===== src/rtl/run_ctrl_pkg.sv =====
// Shared types and default widths for the run-control / performance-count unit.
package run_ctrl_pkg;

    localparam int PC_W_DEF  = 9;
    localparam int CNT_W_DEF = 16;

    typedef enum logic [1:0] {
        IDLE = 2'd0,
        LOAD = 2'd1,
        RUN  = 2'd2,
        DONE = 2'd3
    } state_t;

    // Program-select width; a single program still needs a 1-bit select port.
    function automatic int sel_w(input int num_progs);
        return (num_progs > 1) ? $clog2(num_progs) : 1;
    endfunction

endpackage


===== src/rtl/run_ctrl_if.sv =====
// Run-control bundle between the core environment (master) and run_controller (slave).
interface run_ctrl_if
    import run_ctrl_pkg::*;
#(
    parameter int PC_W      = PC_W_DEF,
    parameter int CNT_W     = CNT_W_DEF,
    parameter int NUM_PROGS = 4
) ();

    localparam int SEL_W = sel_w(NUM_PROGS);

    logic                      start;
    logic [SEL_W-1:0]          prog_sel;
    logic [NUM_PROGS*PC_W-1:0] prog_base;
    logic [CNT_W-1:0]          timeout_lim;
    logic                      halt_in;
    logic                      branch;
    logic                      taken;
    logic                      stall;

    logic                      init;
    logic [PC_W-1:0]           start_addr;
    logic                      run;
    logic                      done;
    logic                      timed_out;
    logic                      sat;
    logic [CNT_W-1:0]          instr_count;
    logic [CNT_W-1:0]          cycle_count;
    logic [CNT_W-1:0]          taken_count;
    state_t                    state_dbg;

    modport master (
        output start, prog_sel, prog_base, timeout_lim, halt_in, branch, taken, stall,
        input  init, start_addr, run, done, timed_out, sat,
               instr_count, cycle_count, taken_count, state_dbg
    );

    modport slave (
        input  start, prog_sel, prog_base, timeout_lim, halt_in, branch, taken, stall,
        output init, start_addr, run, done, timed_out, sat,
               instr_count, cycle_count, taken_count, state_dbg
    );

endinterface


===== src/rtl/sat_counter.sv =====
// Unsigned up-counter that sticks at all-ones; ovf pulses when an increment is lost.
module sat_counter #(
    parameter int W = 16
) (
    input  logic         clk,
    input  logic         reset,
    input  logic         clr,
    input  logic         inc,
    output logic [W-1:0] q,
    output logic         ovf
);

    logic [W-1:0] count_q, count_d;
    logic         full;

    assign full = &count_q;
    assign q    = count_q;
    assign ovf  = inc && !clr && full;

    always_comb begin
        count_d = count_q;
        if (clr) begin
            count_d = '0;
        end else if (inc && !full) begin
            count_d = count_q + W'(1);
        end
    end

    always_ff @(posedge clk or posedge reset) begin
        if (reset) begin
            count_q <= '0;
        end else begin
            count_q <= count_d;
        end
    end

endmodule


===== src/rtl/run_controller.sv =====
// Start/halt sequencing for the 9-bit core with a watchdog and saturating
// instruction, cycle and taken-branch counters.
module run_controller
    import run_ctrl_pkg::*;
#(
    parameter int PC_W      = PC_W_DEF,
    parameter int CNT_W     = CNT_W_DEF,
    parameter int NUM_PROGS = 4
) (
    input  logic     clk,
    input  logic     reset,
    run_ctrl_if.slave bus
);

    localparam int SEL_W = sel_w(NUM_PROGS);

    // Handshake: start is a level request accepted in any state except LOAD
    // (a request in RUN aborts the run); done is a level that stays high in
    // DONE until the next accepted start, and drops when LOAD is entered.
    state_t          state_q, state_d;
    logic [PC_W-1:0] start_addr_q, start_addr_d;
    logic            timed_out_q, timed_out_d;
    logic            sat_q, sat_d;

    logic            in_run, clr, accept, halt_go, wd_hit;
    logic            ins_inc, tkn_inc;
    logic            ins_ovf, cyc_ovf, tkn_ovf;
    logic [CNT_W-1:0] ins_cnt, cyc_cnt, tkn_cnt;
    logic [PC_W-1:0] entry;

    assign in_run  = (state_q == RUN);
    assign clr     = (state_q == LOAD);
    assign accept  = bus.start && (state_q != LOAD);
    assign halt_go = bus.halt_in && !bus.stall;
    assign wd_hit  = (bus.timeout_lim != '0) && ((cyc_cnt + CNT_W'(1)) == bus.timeout_lim);
    assign ins_inc = in_run && !bus.stall && !bus.halt_in;
    assign tkn_inc = ins_inc && bus.branch && bus.taken;

    // Out-of-range selects match no entry and fall back to entry 0.
    always_comb begin
        entry = bus.prog_base[PC_W-1:0];
        for (int i = 1; i < NUM_PROGS; i++) begin
            if (bus.prog_sel == SEL_W'(i)) begin
                entry = bus.prog_base[i*PC_W +: PC_W];
            end
        end
    end

    always_comb begin
        state_d      = state_q;
        start_addr_d = start_addr_q;
        timed_out_d  = timed_out_q;
        sat_d        = sat_q | ins_ovf | cyc_ovf | tkn_ovf;
        case (state_q)
            IDLE: if (bus.start) state_d = LOAD;
            LOAD: state_d = RUN;
            RUN: begin
                if (bus.start) begin
                    state_d = LOAD;
                end else if (halt_go) begin
                    state_d = DONE;
                end else if (wd_hit) begin
                    state_d     = DONE;
                    timed_out_d = 1'b1;
                end
            end
            DONE: if (bus.start) state_d = LOAD;
            default: state_d = IDLE;
        endcase
        if (accept) begin
            start_addr_d = entry;
        end
        if (clr) begin
            timed_out_d = 1'b0;
            sat_d       = 1'b0;
        end
    end

    always_ff @(posedge clk or posedge reset) begin
        if (reset) begin
            state_q      <= IDLE;
            start_addr_q <= '0;
            timed_out_q  <= 1'b0;
            sat_q        <= 1'b0;
        end else begin
            state_q      <= state_d;
            start_addr_q <= start_addr_d;
            timed_out_q  <= timed_out_d;
            sat_q        <= sat_d;
        end
    end

    sat_counter #(.W(CNT_W)) u_instr_cnt (
        .clk(clk), .reset(reset), .clr(clr), .inc(ins_inc), .q(ins_cnt), .ovf(ins_ovf)
    );

    sat_counter #(.W(CNT_W)) u_cycle_cnt (
        .clk(clk), .reset(reset), .clr(clr), .inc(in_run), .q(cyc_cnt), .ovf(cyc_ovf)
    );

    sat_counter #(.W(CNT_W)) u_taken_cnt (
        .clk(clk), .reset(reset), .clr(clr), .inc(tkn_inc), .q(tkn_cnt), .ovf(tkn_ovf)
    );

    assign bus.init        = (state_q == LOAD);
    assign bus.run         = in_run;
    assign bus.done        = (state_q == DONE);
    assign bus.start_addr  = start_addr_q;
    assign bus.timed_out   = timed_out_q;
    assign bus.sat         = sat_q;
    assign bus.instr_count = ins_cnt;
    assign bus.cycle_count = cyc_cnt;
    assign bus.taken_count = tkn_cnt;
    assign bus.state_dbg   = state_q;

endmodule


===== src/flat_wrapper.sv =====
// flat-port wrapper written by rule: the top's interface ports become plain ports
module run_controller_flat import run_ctrl_pkg::*;
#(
    parameter int PC_W      = PC_W_DEF,
    parameter int CNT_W     = CNT_W_DEF,
    parameter int NUM_PROGS = 4
)
  (clk, reset, bus_start, bus_prog_sel, bus_prog_base, bus_timeout_lim, bus_halt_in, bus_branch, bus_taken, bus_stall, bus_init, bus_start_addr, bus_run, bus_done, bus_timed_out, bus_sat, bus_instr_count, bus_cycle_count, bus_taken_count, bus_state_dbg);
  run_ctrl_if #(.PC_W(PC_W), .CNT_W(CNT_W), .NUM_PROGS(NUM_PROGS)) bus_i ();
  input  logic clk;
  input  logic reset;
  input wire logic [$bits(bus_i.start)-1:0] bus_start;
  input wire logic [$bits(bus_i.prog_sel)-1:0] bus_prog_sel;
  input wire logic [$bits(bus_i.prog_base)-1:0] bus_prog_base;
  input wire logic [$bits(bus_i.timeout_lim)-1:0] bus_timeout_lim;
  input wire logic [$bits(bus_i.halt_in)-1:0] bus_halt_in;
  input wire logic [$bits(bus_i.branch)-1:0] bus_branch;
  input wire logic [$bits(bus_i.taken)-1:0] bus_taken;
  input wire logic [$bits(bus_i.stall)-1:0] bus_stall;
  output wire logic [$bits(bus_i.init)-1:0] bus_init;
  output wire logic [$bits(bus_i.start_addr)-1:0] bus_start_addr;
  output wire logic [$bits(bus_i.run)-1:0] bus_run;
  output wire logic [$bits(bus_i.done)-1:0] bus_done;
  output wire logic [$bits(bus_i.timed_out)-1:0] bus_timed_out;
  output wire logic [$bits(bus_i.sat)-1:0] bus_sat;
  output wire logic [$bits(bus_i.instr_count)-1:0] bus_instr_count;
  output wire logic [$bits(bus_i.cycle_count)-1:0] bus_cycle_count;
  output wire logic [$bits(bus_i.taken_count)-1:0] bus_taken_count;
  output wire logic [$bits(bus_i.state_dbg)-1:0] bus_state_dbg;
  assign bus_i.start = bus_start;
  assign bus_i.prog_sel = bus_prog_sel;
  assign bus_i.prog_base = bus_prog_base;
  assign bus_i.timeout_lim = bus_timeout_lim;
  assign bus_i.halt_in = bus_halt_in;
  assign bus_i.branch = bus_branch;
  assign bus_i.taken = bus_taken;
  assign bus_i.stall = bus_stall;
  assign bus_init = bus_i.init;
  assign bus_start_addr = bus_i.start_addr;
  assign bus_run = bus_i.run;
  assign bus_done = bus_i.done;
  assign bus_timed_out = bus_i.timed_out;
  assign bus_sat = bus_i.sat;
  assign bus_instr_count = bus_i.instr_count;
  assign bus_cycle_count = bus_i.cycle_count;
  assign bus_taken_count = bus_i.taken_count;
  assign bus_state_dbg = bus_i.state_dbg;
  run_controller #(.PC_W(PC_W), .CNT_W(CNT_W), .NUM_PROGS(NUM_PROGS)) u_core (.clk(clk), .reset(reset), .bus(bus_i));
endmodule

===== config.mk =====
export PLATFORM = asap7
export DESIGN_NAME = run_controller_flat
export DESIGN_NICKNAME = d
export VERILOG_FILES = /design/src/rtl/run_ctrl_pkg.sv /design/src/rtl/run_ctrl_if.sv /design/src/rtl/sat_counter.sv /design/src/rtl/run_controller.sv /design/src/flat_wrapper.sv
export SDC_FILE = /design/constraint.sdc
export NUM_CORES = 1
export LEC_CHECK = 0
export ABC_AREA = 1
export BUFFER_PORTS_ARGS = -buffer_cell BUFx2_ASAP7_75t_R
export CAP_MARGIN = 20
export CORE_MARGIN = 1
export CORE_UTILIZATION = 50
export CORNER = WC
export DETAILED_ROUTE_END_ITERATION = 10
export GPL_TIMING_DRIVEN = 0
export PLACE_DENSITY = 0.75
export SLEW_MARGIN = 20
export SYNTH_ARGS = -nofsm -noshare
export SYNTH_HDL_FRONTEND = slang
export SYNTH_SLANG_ARGS = --single-unit

===== constraint.sdc =====
# times in ps, capacitances in fF
create_clock -name clk -period 665 [get_ports clk]
set_clock_uncertainty 15 [all_clocks]
set_input_delay 133 -clock clk [delete_from_list [all_inputs] [get_ports clk]]
set_output_delay 133 -clock clk [all_outputs]
set_load 0.5 [all_outputs]

======== Yosys cells after proc, flatten, opt, wreduce, memory -nomap -nowiden ========
Index checks and enable logic that the tools add are counted.
operators by class
  $add $sub $neg .......................... 3
  muxes and demuxes ....................... 20
  reduce and logical (&&, ||, !) cells .... 35
  eq/ne operators ......................... 12
  bitwise logic cells ..................... 3
operators by type and width
  cell                                                 number
  two-way mux 16 bit                                   6
  adder 16 x 1 -> 16 bit, second input constant        3
  AND reduction 16 bit                                 3
  two-way mux 9 bit                                    3
  equality test 16 bit                                 1
  logical AND 1 bit                                    16
  nonzero test 16 bit                                  1
  nonzero test 2 bit                                   5
  equality test 2 bit, second input constant           4
  two-way mux 2 bit                                    4
  logical NOT 1 bit                                    6
  two-way mux 1 bit                                    6
  != test 2 x 1 -> 1 bit, second input constant        3
  one-hot mux 2 bit (3 select lines)                   1
  equality test 2 x 1 -> 1 bit, second input constant  2
  != test 4 bit, second input constant                 1
  AND reduction 4 bit                                  1
  bitwise OR 1 bit                                     3
  logical NOT 2 bit                                    1
  != test 2 bit, second input constant                 1
  AND reduction 2 bit                                  1
  OR reduction 2 bit                                   1
storage, ports and cells
  word-level logic and storage cells ...... 80
  bits in registers ....................... 61
  output and inout bits ................... 64
  bits of input ports ..................... 61

======== Depth between registers and ports, before layout ========
Gate-level depths: netlist (run 1).
  depth after elaboration ................. 9
  mapped depth ............................ 14

======== Modules after synthesis ========
From an unflattened synthesis (run 1), not the netlist that was laid out.
unflattened totals
  cells, all modules ...................... 687
  area, all modules ....................... 85.526 um2
modules (own cells, without submodules)
  module          sequential area each (um2)  cells an instance  instances  area each (um2)
  sat_counter     6.065                       147                3          19.041
  run_controller  4.928                       246                1          28.402

======== Worst setup path before layout (run 1) ========
No wires, ideal clock.
  path type ............................... reg-to-reg
  from .................................... register u_core.u_instr_cnt.count_q[0], in the netlist u_core.u_instr_cnt.q[0]
  to ...................................... register u_core.u_instr_cnt.count_q[1], in the netlist u_core.u_instr_cnt.q[1]
  required time ........................... 610.0 ps
  slack ................................... 109.4 ps
  setup time .............................. 40.0 ps
  arrival time ............................ 500.6 ps
  period minus slack after synthesis ...... 555.6 ps
  cell stages (with the launch flop) ...... 14
  path buffers ............................ 1
  path through ............................ DFFASRHQNx1 -> NOR2x2 -> NAND2x2 -> NOR2x2 -> NAND2x2 -> NOR2x2 -> NAND2x2 -> NOR2x2 -> AND3x2 -> NOR2x2 -> INVx3 -> BUFx6f -> OR3x1 -> OAI21x1
on the way
  word-level cells in the longest chain between the ends .. 4
RTL lines
  item                                                            RTL line           source
  start: declaration                                              sat_counter.sv:13  logic [W-1:0] count_q, count_d;
  start signal: assignment                                        sat_counter.sv:33  count_q <= count_d;
  branches (longest 4 deep; another with adder 16 x 1 -> 16 bit)  n/a
Several ways; the timed one is not identified. The select of a mux whose other input is x is not followed.
A chain may end at the register's enable or synchronous reset.

======== Worst setup path after layout (run 1) ========
  from .................................... register u_core.u_instr_cnt.count_q[0], in the netlist u_core.u_instr_cnt.q[0]
  to ...................................... register u_core.u_instr_cnt.count_q[10], in the netlist u_core.u_instr_cnt.q[10]
The elaborated chain is that of the path after synthesis.

==> results of run 1 <==
[per-layer routing]
metal / up-vias / global-route usage (%)
M4: 74 / 3.900
M5: 0 / 3.536
M2: 2860 / 21.25
M6: 0 / 0
M7: - / 0
M3: 305 / 19.21
M1: 2158 / -
[where the power goes]
| group | internal, mW | switching [mW] |
|---|---|---|
| clock | 0.0361 | 0.0318 |
| sequential | 0.0718 | 0.0119 |
| combinational | 0.0569 | 0.0698 |
[per-stage QoR]
stage,setup slack (ps),hold WS (ps),std cells,power [mW]
after floorplan,109.4,64.03,636,0.1780
after global placement,77.94,66.88,846,0.2108
after detailed placement,69.83,68.21,848,0.2140
after CTS,68.16,33.05,864,0.2806
after global routing,44.01,26.99,864,0.2919
final,68.26,33.89,864,0.2793
[cell families after synthesis]
kind of cell / after synthesis
flops: 61
compound gates: 135
simple gates: 218
other cells: 1
buf+inv: 138
xor+xnor: 23
[synthesized netlist by cell type, drive strengths merged, types with 2 or more instances]
| library cell | number | area share (%) |
|---|---|---|
| DFFASRHQN | 61 | 32 |
| OR3 | 19 | 2.3 |
| BUF | 29 | 3.7 |
| NAND3 | 12 | 3.1 |
| XOR2 | 21 | 4.7 |
| AND2 | 19 | 2.3 |
| AOI22 | 9 | 1.8 |
| AO21 | 20 | 2.5 |
| AO32 | 14 | 2.3 |
| AOI21 | 19 | 3.1 |
| NAND2 | 70 | 9.0 |
| OA21 | 30 | 4.3 |
| AND4 | 2 | 0.29 |
| XNOR2 | 2 | 0.45 |
| NOR3 | 8 | 1.8 |
| INV | 109 | 6.9 |
| OAI21 | 37 | 6.0 |
| OA211 | 2 | 0.33 |
| AND3 | 13 | 1.7 |
| OAI22 | 3 | 0.61 |
| NOR2 | 75 | 10 |
[registers in the layout (all words and copies together) (netlist names)]
name and count:
u_core.u_taken_cnt.q 16, u_core.u_instr_cnt.q 16, u_core.bus.start_addr 9, u_core.bus.state_dbg 2, u_core.bus.timed_out 1, u_core.u_cycle_cnt.q 16, u_core.bus.sat 1
[worst paths after layout]
path,startpoint,slack [ps],to
min in group clk,u_core.u_instr_cnt.q[6],68,u_core.u_instr_cnt.q[6]
worst max-delay path,u_core.u_instr_cnt.q[0],68,u_core.u_instr_cnt.q[10]
worst min-delay path,reset,34,u_core.u_taken_cnt.q[11]
worst min register to register,u_core.u_instr_cnt.q[6],68,u_core.u_instr_cnt.q[6]
worst max register to register,u_core.u_instr_cnt.q[0],68,u_core.u_instr_cnt.q[10]
max in group asynchronous,reset,484,u_core.u_instr_cnt.q[1]
[worst max-delay path, cell delays in order (launching register included)]
cell and delay (ps):
DFFASRHQNx1 126, NOR2x2 45, NAND2x2 32, NOR2x2 27
NAND2x2 35, NOR2x2 29, NAND2x2 30, NOR2x2 25
AND3x2 38, NOR2x2 33, INVx3 25, BUFx6f 37
OR3x1 49, OAI21x1 15
[layout make-up]
class	instances	area (um2)
repair buffers	126	9.681
plain buffers	29	2.668
flip-flops and latches	61	23.12
fillers	808	49.78
multi-input cells	376	40.72
tie cells	61	2.668
well taps	86	2.508
clock inverters	2	0.1604
inverters	109	4.972
clock buffers	14	1.648
==> out/metrics.yaml, run 1 <==
die_h_um: 13.96
design_area_um2: 88.15
final_common_cell: "BUFx2"
arrival_ps: 640
wl_per_cell_um: 1.735
synth_area_per_cell_um2: 0.1241
postCtsSetupRepairBufs: 0
fin_crit_ps: 596.7
synthCells: 576
status: "completed"
hpwl_um: 1247
grt_overflow: 0
rsz0062_at_grt: "no"
place_area_um2: 86.34
ir_worst_vdd_mv: 1.383
port-buffer-count: 124
cts_tree: "built"
yosys_warnings: 1
gp_congestion: 0.5674
nNetsFinal: 834
async_flop_share_pct: 100.0
worst_slew_pin_slew_ps: 176.3
ios: 125
synth_xor_area_share_pct: 5.160
rows: 43
drv_slew: 0
wl_m3_um: 703
ant_nets: 0
ys_types: 33
crit_fanout: 10
synthSimpleGateAreaFrac_pct: 30.57
clkLatencyLatePin_ps: 92
drt_first_iter_violations: 63
hold_class: "in2async"
highest_layer: "M5"
synth_ff_type: "DFFASRHQNx1"
dr.pass1.iters: 4
yosysSeqAreaShare_pct: 32.35
grt_max_degree: 29
critPathLaunchType: "flip-flop"
cts_buffers: 9
grt_pass1_wl_um: 2469
setup_viol_count_final: 0
drc: 0
ctsHoldBuffers: 0
synthAdderAreaFrac_pct: 0
p_leak_nw: 1003
period_share_pct: 89.74
max-slew-margin-rel_pct: 44.91
maxCapViolCount: 0
diodes: 0
routed-via-count: 5397
fmax_mhz: 1676
p_per_area_nw_per_um2: 3168
path_class: "reg2reg"
area_delta_synth_final_pct: 23.31
cts_root_buf: "BUFx4"
clock_sinks: 61
layout-drive-gt1-share_pct: 35.73
hold_viol: 0
endpoint_kind: "flip-flop"
grt_usage_pct: 9.762
core_um2: 137.9
wirelength_m2_um: 565
initial_core_util_pct: 51.83
synth.ff_latch_count: 61
post-route-util_pct: 63.91
first_global_vias: 5421
synth_comb_area_leader: "simple AND/OR/NAND/NOR gates"
post_cts_resized: 0
die_w_um: 13.96
cts_max_level: 3
netlist_area_um2: 71.49
ff2ff_path_depth: 13
final.setup.tns_ps: 0
m4WireLength_um: 163
routed_wl_um: 1499
vias_per_cell: 6.247
die_area_um2: 194.8
crit_required_ps: 708
clk_path_buf_depth: 2
final_cell_mix: "BUFx2, INVx1, NAND2x1, NOR2x1"
path_clk_slew_ps: 33
synth_compound_area_share_pct: 21.23
(Power assumes the default switching activity.)
==> inputs of run 2 (changes only) <==
--- a/config.mk
+++ b/config.mk
@@ -8,12 +8,14 @@
 export ABC_AREA = 1
 export BUFFER_PORTS_ARGS = -buffer_cell BUFx2_ASAP7_75t_R
 export CAP_MARGIN = 20
+export CELL_PAD_IN_SITES_DETAIL_PLACEMENT = 1
+export CELL_PAD_IN_SITES_GLOBAL_PLACEMENT = 2
 export CORE_MARGIN = 1
-export CORE_UTILIZATION = 50
+export CORE_UTILIZATION = 35
 export CORNER = WC
 export DETAILED_ROUTE_END_ITERATION = 10
 export GPL_TIMING_DRIVEN = 0
-export PLACE_DENSITY = 0.75
+export PLACE_DENSITY_LB_ADDON = 0.1
 export SLEW_MARGIN = 20
 export SYNTH_ARGS = -nofsm -noshare
 export SYNTH_HDL_FRONTEND = slang
==> run 2 against run 1 <==
  * Combinational power about the same
  * Via count is 1.1% higher
  * Flip-flop and latch count stayed put
  * Clock power fell by 4.7%
  * Critical path type unchanged
  * Critical endpoint is now u_core.u_cycle_cnt.q[8]
  * Largest cell class unchanged
  * Highest routed layer unchanged
==> out/metrics.yaml, run 2 (synthesis gave the netlist of run 1 again) <==
ctsHoldBuffers: 0  # unchanged
diodes: 0  # unchanged
maxCapViolCount: 0  # unchanged
rows: 52  # was 43
first_global_vias: 5481  # was 5421
ff2ff_path_depth: 10  # was 13
vias_per_cell: 6.185  # was 6.247
post_cts_resized: 0  # unchanged
dr.pass1.iters: 3  # was 4
critPathLaunchType: "flip-flop"  # unchanged
initial_core_util_pct: 35.72  # was 51.83%
clkLatencyLatePin_ps: 93  # was 92 ps
fin_crit_ps: 606.3  # was 596.7 ps
place_area_um2: 86.81  # was 86.34 um2
drv_slew: 0  # unchanged
die_area_um2: 265.4  # was 194.8 um2
arrival_ps: 678  # was 640 ps
area_delta_synth_final_pct: 23.78  # was 23.31%
grt_max_degree: 27  # was 29
path_class: "reg2reg"  # unchanged
clk_path_buf_depth: 2  # unchanged
p_per_area_nw_per_um2: 3133  # was 3168 nW/um2
crit_fanout: 10  # unchanged
layout-drive-gt1-share_pct: 35.73  # unchanged
post-route-util_pct: 44.21  # was 63.91%
seqCellArea_um2: 23.12  # unchanged
cts_max_level: 3  # unchanged
hold_viol: 0  # unchanged
final_cell_mix: "BUFx2, INVx1, NAND2x1, NOR2x1"  # unchanged
die_w_um: 16.29  # was 13.96 um
rr_startpoint: "u_core.u_cycle_cnt.q[1]"  # was u_core.u_instr_cnt.q[0]
setup_viol_count_final: 0  # unchanged
fmax_mhz: 1649  # was 1676 MHz
final.setup.tns_ps: 0  # unchanged
routed-via-count: 5455  # was 5397
worst_slew_pin_slew_ps: 185.6  # was 176.3 ps
r2r_setup_slack_ps: 59  # was 68 ps
cts_root_buf: "BUFx4"  # unchanged
postCtsSetupRepairBufs: 0  # unchanged
max-slew-margin-rel_pct: 42.01  # was 44.91%
endpoint_kind: "flip-flop"  # unchanged
r2r-end: "u_core.u_cycle_cnt.q[8]"  # was u_core.u_instr_cnt.q[10]
core_um2: 200.2  # was 137.9 um2
wl_per_cell_um: 1.965  # was 1.735 um
hold_class: "in2async"  # unchanged
fin_ws_ps: 58.74  # was 68.26 ps
rsz0062_at_grt: "no"  # unchanged
whs_ps: 37.34  # was 33.89 ps
ant_nets: 0  # unchanged
clock_sinks: 61  # unchanged
drt_first_iter_violations: 78  # was 63
die_h_um: 16.29  # was 13.96 um
n_fill_cell: 1432  # was 808
p_leak_nw: 998.1  # was 1003 nW
post-place-ws_ps: 63.33  # was 69.83 ps
port-buffer-count: 124  # unchanged
grt_overflow: 0  # unchanged
drc: 0  # unchanged
hpwl_um: 1434  # was 1247 um
routed_wl_um: 1733  # was 1499 um
cts_buffers: 9  # unchanged
gp_congestion: 0.5717  # was 0.5674
period_share_pct: 91.17  # was 89.74%
final_common_cell: "BUFx2"  # unchanged
design_area_um2: 88.49  # was 88.15 um2
status: "completed"  # unchanged
grt_usage_pct: 8.075  # was 9.762%
crit_required_ps: 737  # was 708 ps
nNetsFinal: 834  # unchanged
ir_worst_vdd_mv: 1.079  # was 1.383 mV
grt_pass1_wl_um: 2741  # was 2469 um
path_clk_slew_ps: 36  # was 33 ps
cts_tree: "built"  # unchanged
ios: 125  # unchanged
multi_input_area_um2: 40.72  # unchanged
==> run 2: metal layers <==
layer	vias up	GRT usage, %	share of wire [%]	wire length [um]
M1	2158	-	-	-
M5	0	2.395	3.9	68
M6	0	0	0	0
M3	204	16.66	49	845
M4	68	3.006	7.2	125
M2	3025	17.24	40	693
M7	-	0	0	0
==> run 2: worst max path at each step <==
stage	from	to	slack, ps	cells past startpoint
after floorplan	u_core.u_instr_cnt.q[0]	u_core.u_instr_cnt.q[1]	109	13
after global placement	u_core.u_cycle_cnt.q[1]	u_core.u_cycle_cnt.q[8]	68	10
after detailed placement	u_core.u_instr_cnt.q[0]	u_core.u_instr_cnt.q[3]	63	13
after CTS	u_core.u_cycle_cnt.q[1]	u_core.u_cycle_cnt.q[8]	57	10
after global routing	u_core.u_cycle_cnt.q[1]	u_core.u_cycle_cnt.q[3]	37	10
final	u_core.u_cycle_cnt.q[1]	u_core.u_cycle_cnt.q[8]	59	10
==> run 2: cell type report <==
| cell class | count | area share (%) |
|---|---|---|
| buffer | 29 | 3.015 |
| clock buffer | 11 | 1.434 |
| clock inverter | 5 | 0.4614 |
| inverter | 109 | 5.619 |
| multi-input combinational | 376 | 46.02 |
| sequential | 61 | 26.13 |
| tap | 104 | 3.427 |
| tie | 61 | 3.015 |
| timing repair buffer | 126 | 10.87 |
==> run 2: critical path, stage by stage (launching register included) <==
cell and delay (ps):
DFFASRHQNx1 124, NOR2x2 52, NAND2x2 53, NOR2x2 60, NAND3x2 50, NOR2x2 33
NOR2x2 43, NOR2x2 39, BUFx6f 43, AO32x1 50, BUFx3 29
==> run 2: report_power, final <==
part / internal, mW / switching [mW] / leakage, nW / total [mW]
Clock: 0.0297 / 0.0350 / 27.8 / 0.0647
Combinational: 0.0569 / 0.0709 / 851 / 0.129
Sequential: 0.0718 / 0.0119 / 119 / 0.0838
==> run 2: metrics by stage <==
step / power [mW] / std cells
detailed placement: 0.2164 / 866
CTS: 0.2815 / 882
floorplan: 0.1780 / 636
finish: 0.2772 / 882
global route: 0.2915 / 882
global placement: 0.2147 / 864
==> inputs of run 3 (changes only) <==
--- a/config.mk
+++ b/config.mk
@@ -11,10 +11,11 @@
 export CELL_PAD_IN_SITES_DETAIL_PLACEMENT = 1
 export CELL_PAD_IN_SITES_GLOBAL_PLACEMENT = 2
 export CORE_MARGIN = 1
-export CORE_UTILIZATION = 35
+export CORE_UTILIZATION = 30
 export CORNER = WC
 export DETAILED_ROUTE_END_ITERATION = 10
 export GPL_TIMING_DRIVEN = 0
+export HOLD_SLACK_MARGIN = 10.0
 export PLACE_DENSITY_LB_ADDON = 0.1
 export SLEW_MARGIN = 20
 export SYNTH_ARGS = -nofsm -noshare
==> run 3 against run 2 <==
  * Clock power increased by 2%
  * Non-clock buffer count unchanged
  * Cell count increased by 0.91%
  * Die area increased by 15%
  * Hold slack got worse by 8.1 ps
  * Via count decreased by 1.1%
  * Wire length decreased by 1.7%
==> out/metrics.yaml, run 3 (synthesis gave the netlist of run 1 again) <==
ff2ff_path_depth: 13  # was 10
cpPeakStageDelay_ps: 129  # was 124 ps
post-route-util_pct: 38.25  # was 44.21%
place_inst: 874  # was 866
ir_worst_vdd_mv: 1.701  # was 1.079 mV
critical_path.top_delay_family: "simple AND/OR/NAND/NOR gates"  # unchanged
ios: 125  # unchanged
r2r_setup_slack_ps: 55  # was 59 ps
path_clk_slew_ps: 39  # was 36 ps
path_class: "reg2reg"  # unchanged
cts_max_level: 3  # unchanged
wl_per_cell_um: 1.913  # was 1.965 um
whs_ps: 29.21  # was 37.34 ps
rr_startpoint: "u_core.u_instr_cnt.q[0]"  # was u_core.u_cycle_cnt.q[1]
cp_num_cells: 13  # was 10
post-place-ws_ps: 57.19  # was 63.33 ps
crit_start: "u_core.u_instr_cnt.q[0]"  # was u_core.u_cycle_cnt.q[1]
grt_usage_pct: 6.963  # was 8.075%
maxCapViolCount: 0  # unchanged
worst_slew_pin_slew_ps: 187.8  # was 185.6 ps
dr.pass1.iters: 2  # was 3
status: "completed"  # unchanged
initial_core_util_pct: 30.72  # was 35.72%
crit_required_ps: 711  # was 737 ps
clock_sinks: 61  # unchanged
path_buf_inv: 2  # unchanged
p_per_area_nw_per_um2: 3119  # was 3133 nW/um2
n_fill_cell: 1512  # was 1432
cts_tree: "built"  # unchanged
hpwl_um: 1409  # was 1434 um
grt_pass1_wl_um: 2693  # was 2741 um
postCtsSetupRepairBufs: 0  # unchanged
layout.cells.non_filler: 890  # was 882
cts_root_buf: "BUFx4"  # unchanged
endpoint_kind: "flip-flop"  # unchanged
port-buffer-count: 124  # unchanged
p_leak_nw: 1000  # was 998.1 nW
gp_congestion: 0.5649  # was 0.5717
arrival_ps: 656  # was 678 ps
die_area_um2: 304.0  # was 265.4 um2
ant_nets: 0  # unchanged
clk_path_buf_depth: 2  # unchanged
cts_buffers: 9  # unchanged
vias_per_cell: 6.060  # was 6.185
place_area_um2: 87.10  # was 86.81 um2
crit_fanout: 10  # unchanged
hold_viol: 0  # unchanged
drt_first_iter_violations: 118  # was 78
drc: 0  # unchanged
crit_top_cell: "NOR2x2"  # unchanged
design_area_um2: 89.01  # was 88.49 um2
routed-via-count: 5393  # was 5455
grt_overflow: 0  # unchanged
critPathSlowestCell: "DFFASRHQNx1"  # unchanged
final_common_cell: "BUFx2"  # unchanged
setup_viol_count_final: 0  # unchanged
grt_max_degree: 30  # was 27
nNetsFinal: 834  # unchanged
fin_crit_ps: 610.0  # was 606.3 ps
period_share_pct: 91.73  # was 91.17%
die_h_um: 17.44  # was 16.29 um
ctsHoldBuffers: 0  # unchanged
final_cell_mix: "BUFx2, INVx1, NAND2x1, NOR2x1"  # unchanged
post_cts_resized: 0  # unchanged
rows: 56  # was 52
crit_path_cell_trace: "NOR2x2 > NAND2x2 > NOR2x2 > NAND2x2 > NOR2x2 > NAND2x2 > NOR2x2 > AND3x2 > NOR2x2 > INVx3 > BUFx6f > OR3x1 > OAI21x1"  # was NOR2x2 > NAND2x2 > NOR2x2 > NAND3x2 > NOR2x2 > NOR2x2 > NOR2x2 > BUFx6f > AO32x1 > BUFx3
clkLatencyLatePin_ps: 94  # was 93 ps
fin_ws_ps: 54.97  # was 58.74 ps
first_global_vias: 5411  # was 5481
core_um2: 232.7  # was 200.2 um2
diodes: 0  # unchanged
fmax_mhz: 1639  # was 1649 MHz
die_w_um: 17.44  # was 16.29 um
setup.worst_path.end: "u_core.u_instr_cnt.q[6]"  # was u_core.u_cycle_cnt.q[8]
drv_slew: 0  # unchanged
r2r-end: "u_core.u_instr_cnt.q[6]"  # was u_core.u_cycle_cnt.q[8]
rsz0062_at_grt: "no"  # unchanged
power.total_mw: 0.2777  # was 0.2772 mW
layout-drive-gt1-share_pct: 35.73  # unchanged
final.setup.tns_ps: 0  # unchanged
critPathLaunchType: "flip-flop"  # unchanged
routed_wl_um: 1703  # was 1733 um
max-slew-margin-rel_pct: 41.31  # was 42.01%
hold_class: "in2async"  # unchanged
area_delta_synth_final_pct: 24.52  # was 23.78%
## run 3: changes by cell type in the layout (fill, tap and decap cells not counted)
cell / delta
INVx5: +2
BUFx10: +1
INVx3: -3
CKINVDCx5p33: +1
BUFx12f: -1
BUFx8: -2
BUFx16f: +1
BUFx2: +1
## run 3: worst reg2reg max path: stages (launching register included)
cell,delay (ps)
DFFASRHQNx1,129
NOR2x2,46
NAND2x2,33
NOR2x2,28
NAND2x2,36
NOR2x2,30
NAND2x2,32
NOR2x2,26
AND3x2,37
NOR2x2,35
INVx3,26
BUFx6f,38
OR3x1,51
OAI21x1,14
## run 3: report_power, final
group,switching (mW),internal [mW]
Clock,0.0370,0.0289
Combinational,0.0703,0.0570
Sequential,0.0118,0.0717
Total,0.119,0.158
## run 3: layout make-up
cell class,instances,area [um2],share of cell area (%)
Multi-Input combinational cell,376,40.72,45.75
Sequential cell,61,23.12,25.98
Timing Repair Buffer,126,9.681,10.88
Inverter,109,4.972,5.586
Tap cell,112,3.266,3.669
Buffer,29,2.668,2.998
Tie cell,61,2.668,2.998
Clock buffer,11,1.196,1.343
Clock inverter,5,0.7144,0.8026
## run 3: how the worst min path moves through the flow
| stage | end | slack (ps) | depth (start not counted) |
|---|---|---|---|
| floorplan | u_core.u_instr_cnt.q[6] | 64 | 1 |
| global placement | u_core.u_instr_cnt.q[6] | 67 | 1 |
| detailed placement | u_core.u_instr_cnt.q[6] | 68 | 1 |
| CTS | u_core.u_cycle_cnt.q[4] | 25 | 2 |
| global route | u_core.u_cycle_cnt.q[1] | 21 | 2 |
| finish | u_core.u_cycle_cnt.q[0] | 29 | 2 |
## run 3: metal layers
layer | vias to the layer above | wire (um) | part of all wire (%) | global-route usage, %
M2 | 2944 | 722 | 42 | 15.99
M4 | 69 | 134 | 7.9 | 2.934
M1 | 2158 | - | - | -
M7 | - | 0 | 0 | 0
M6 | 0 | 0 | 0 | 0
M5 | 0 | 64 | 3.8 | 2.153
M3 | 222 | 782 | 46 | 13.14
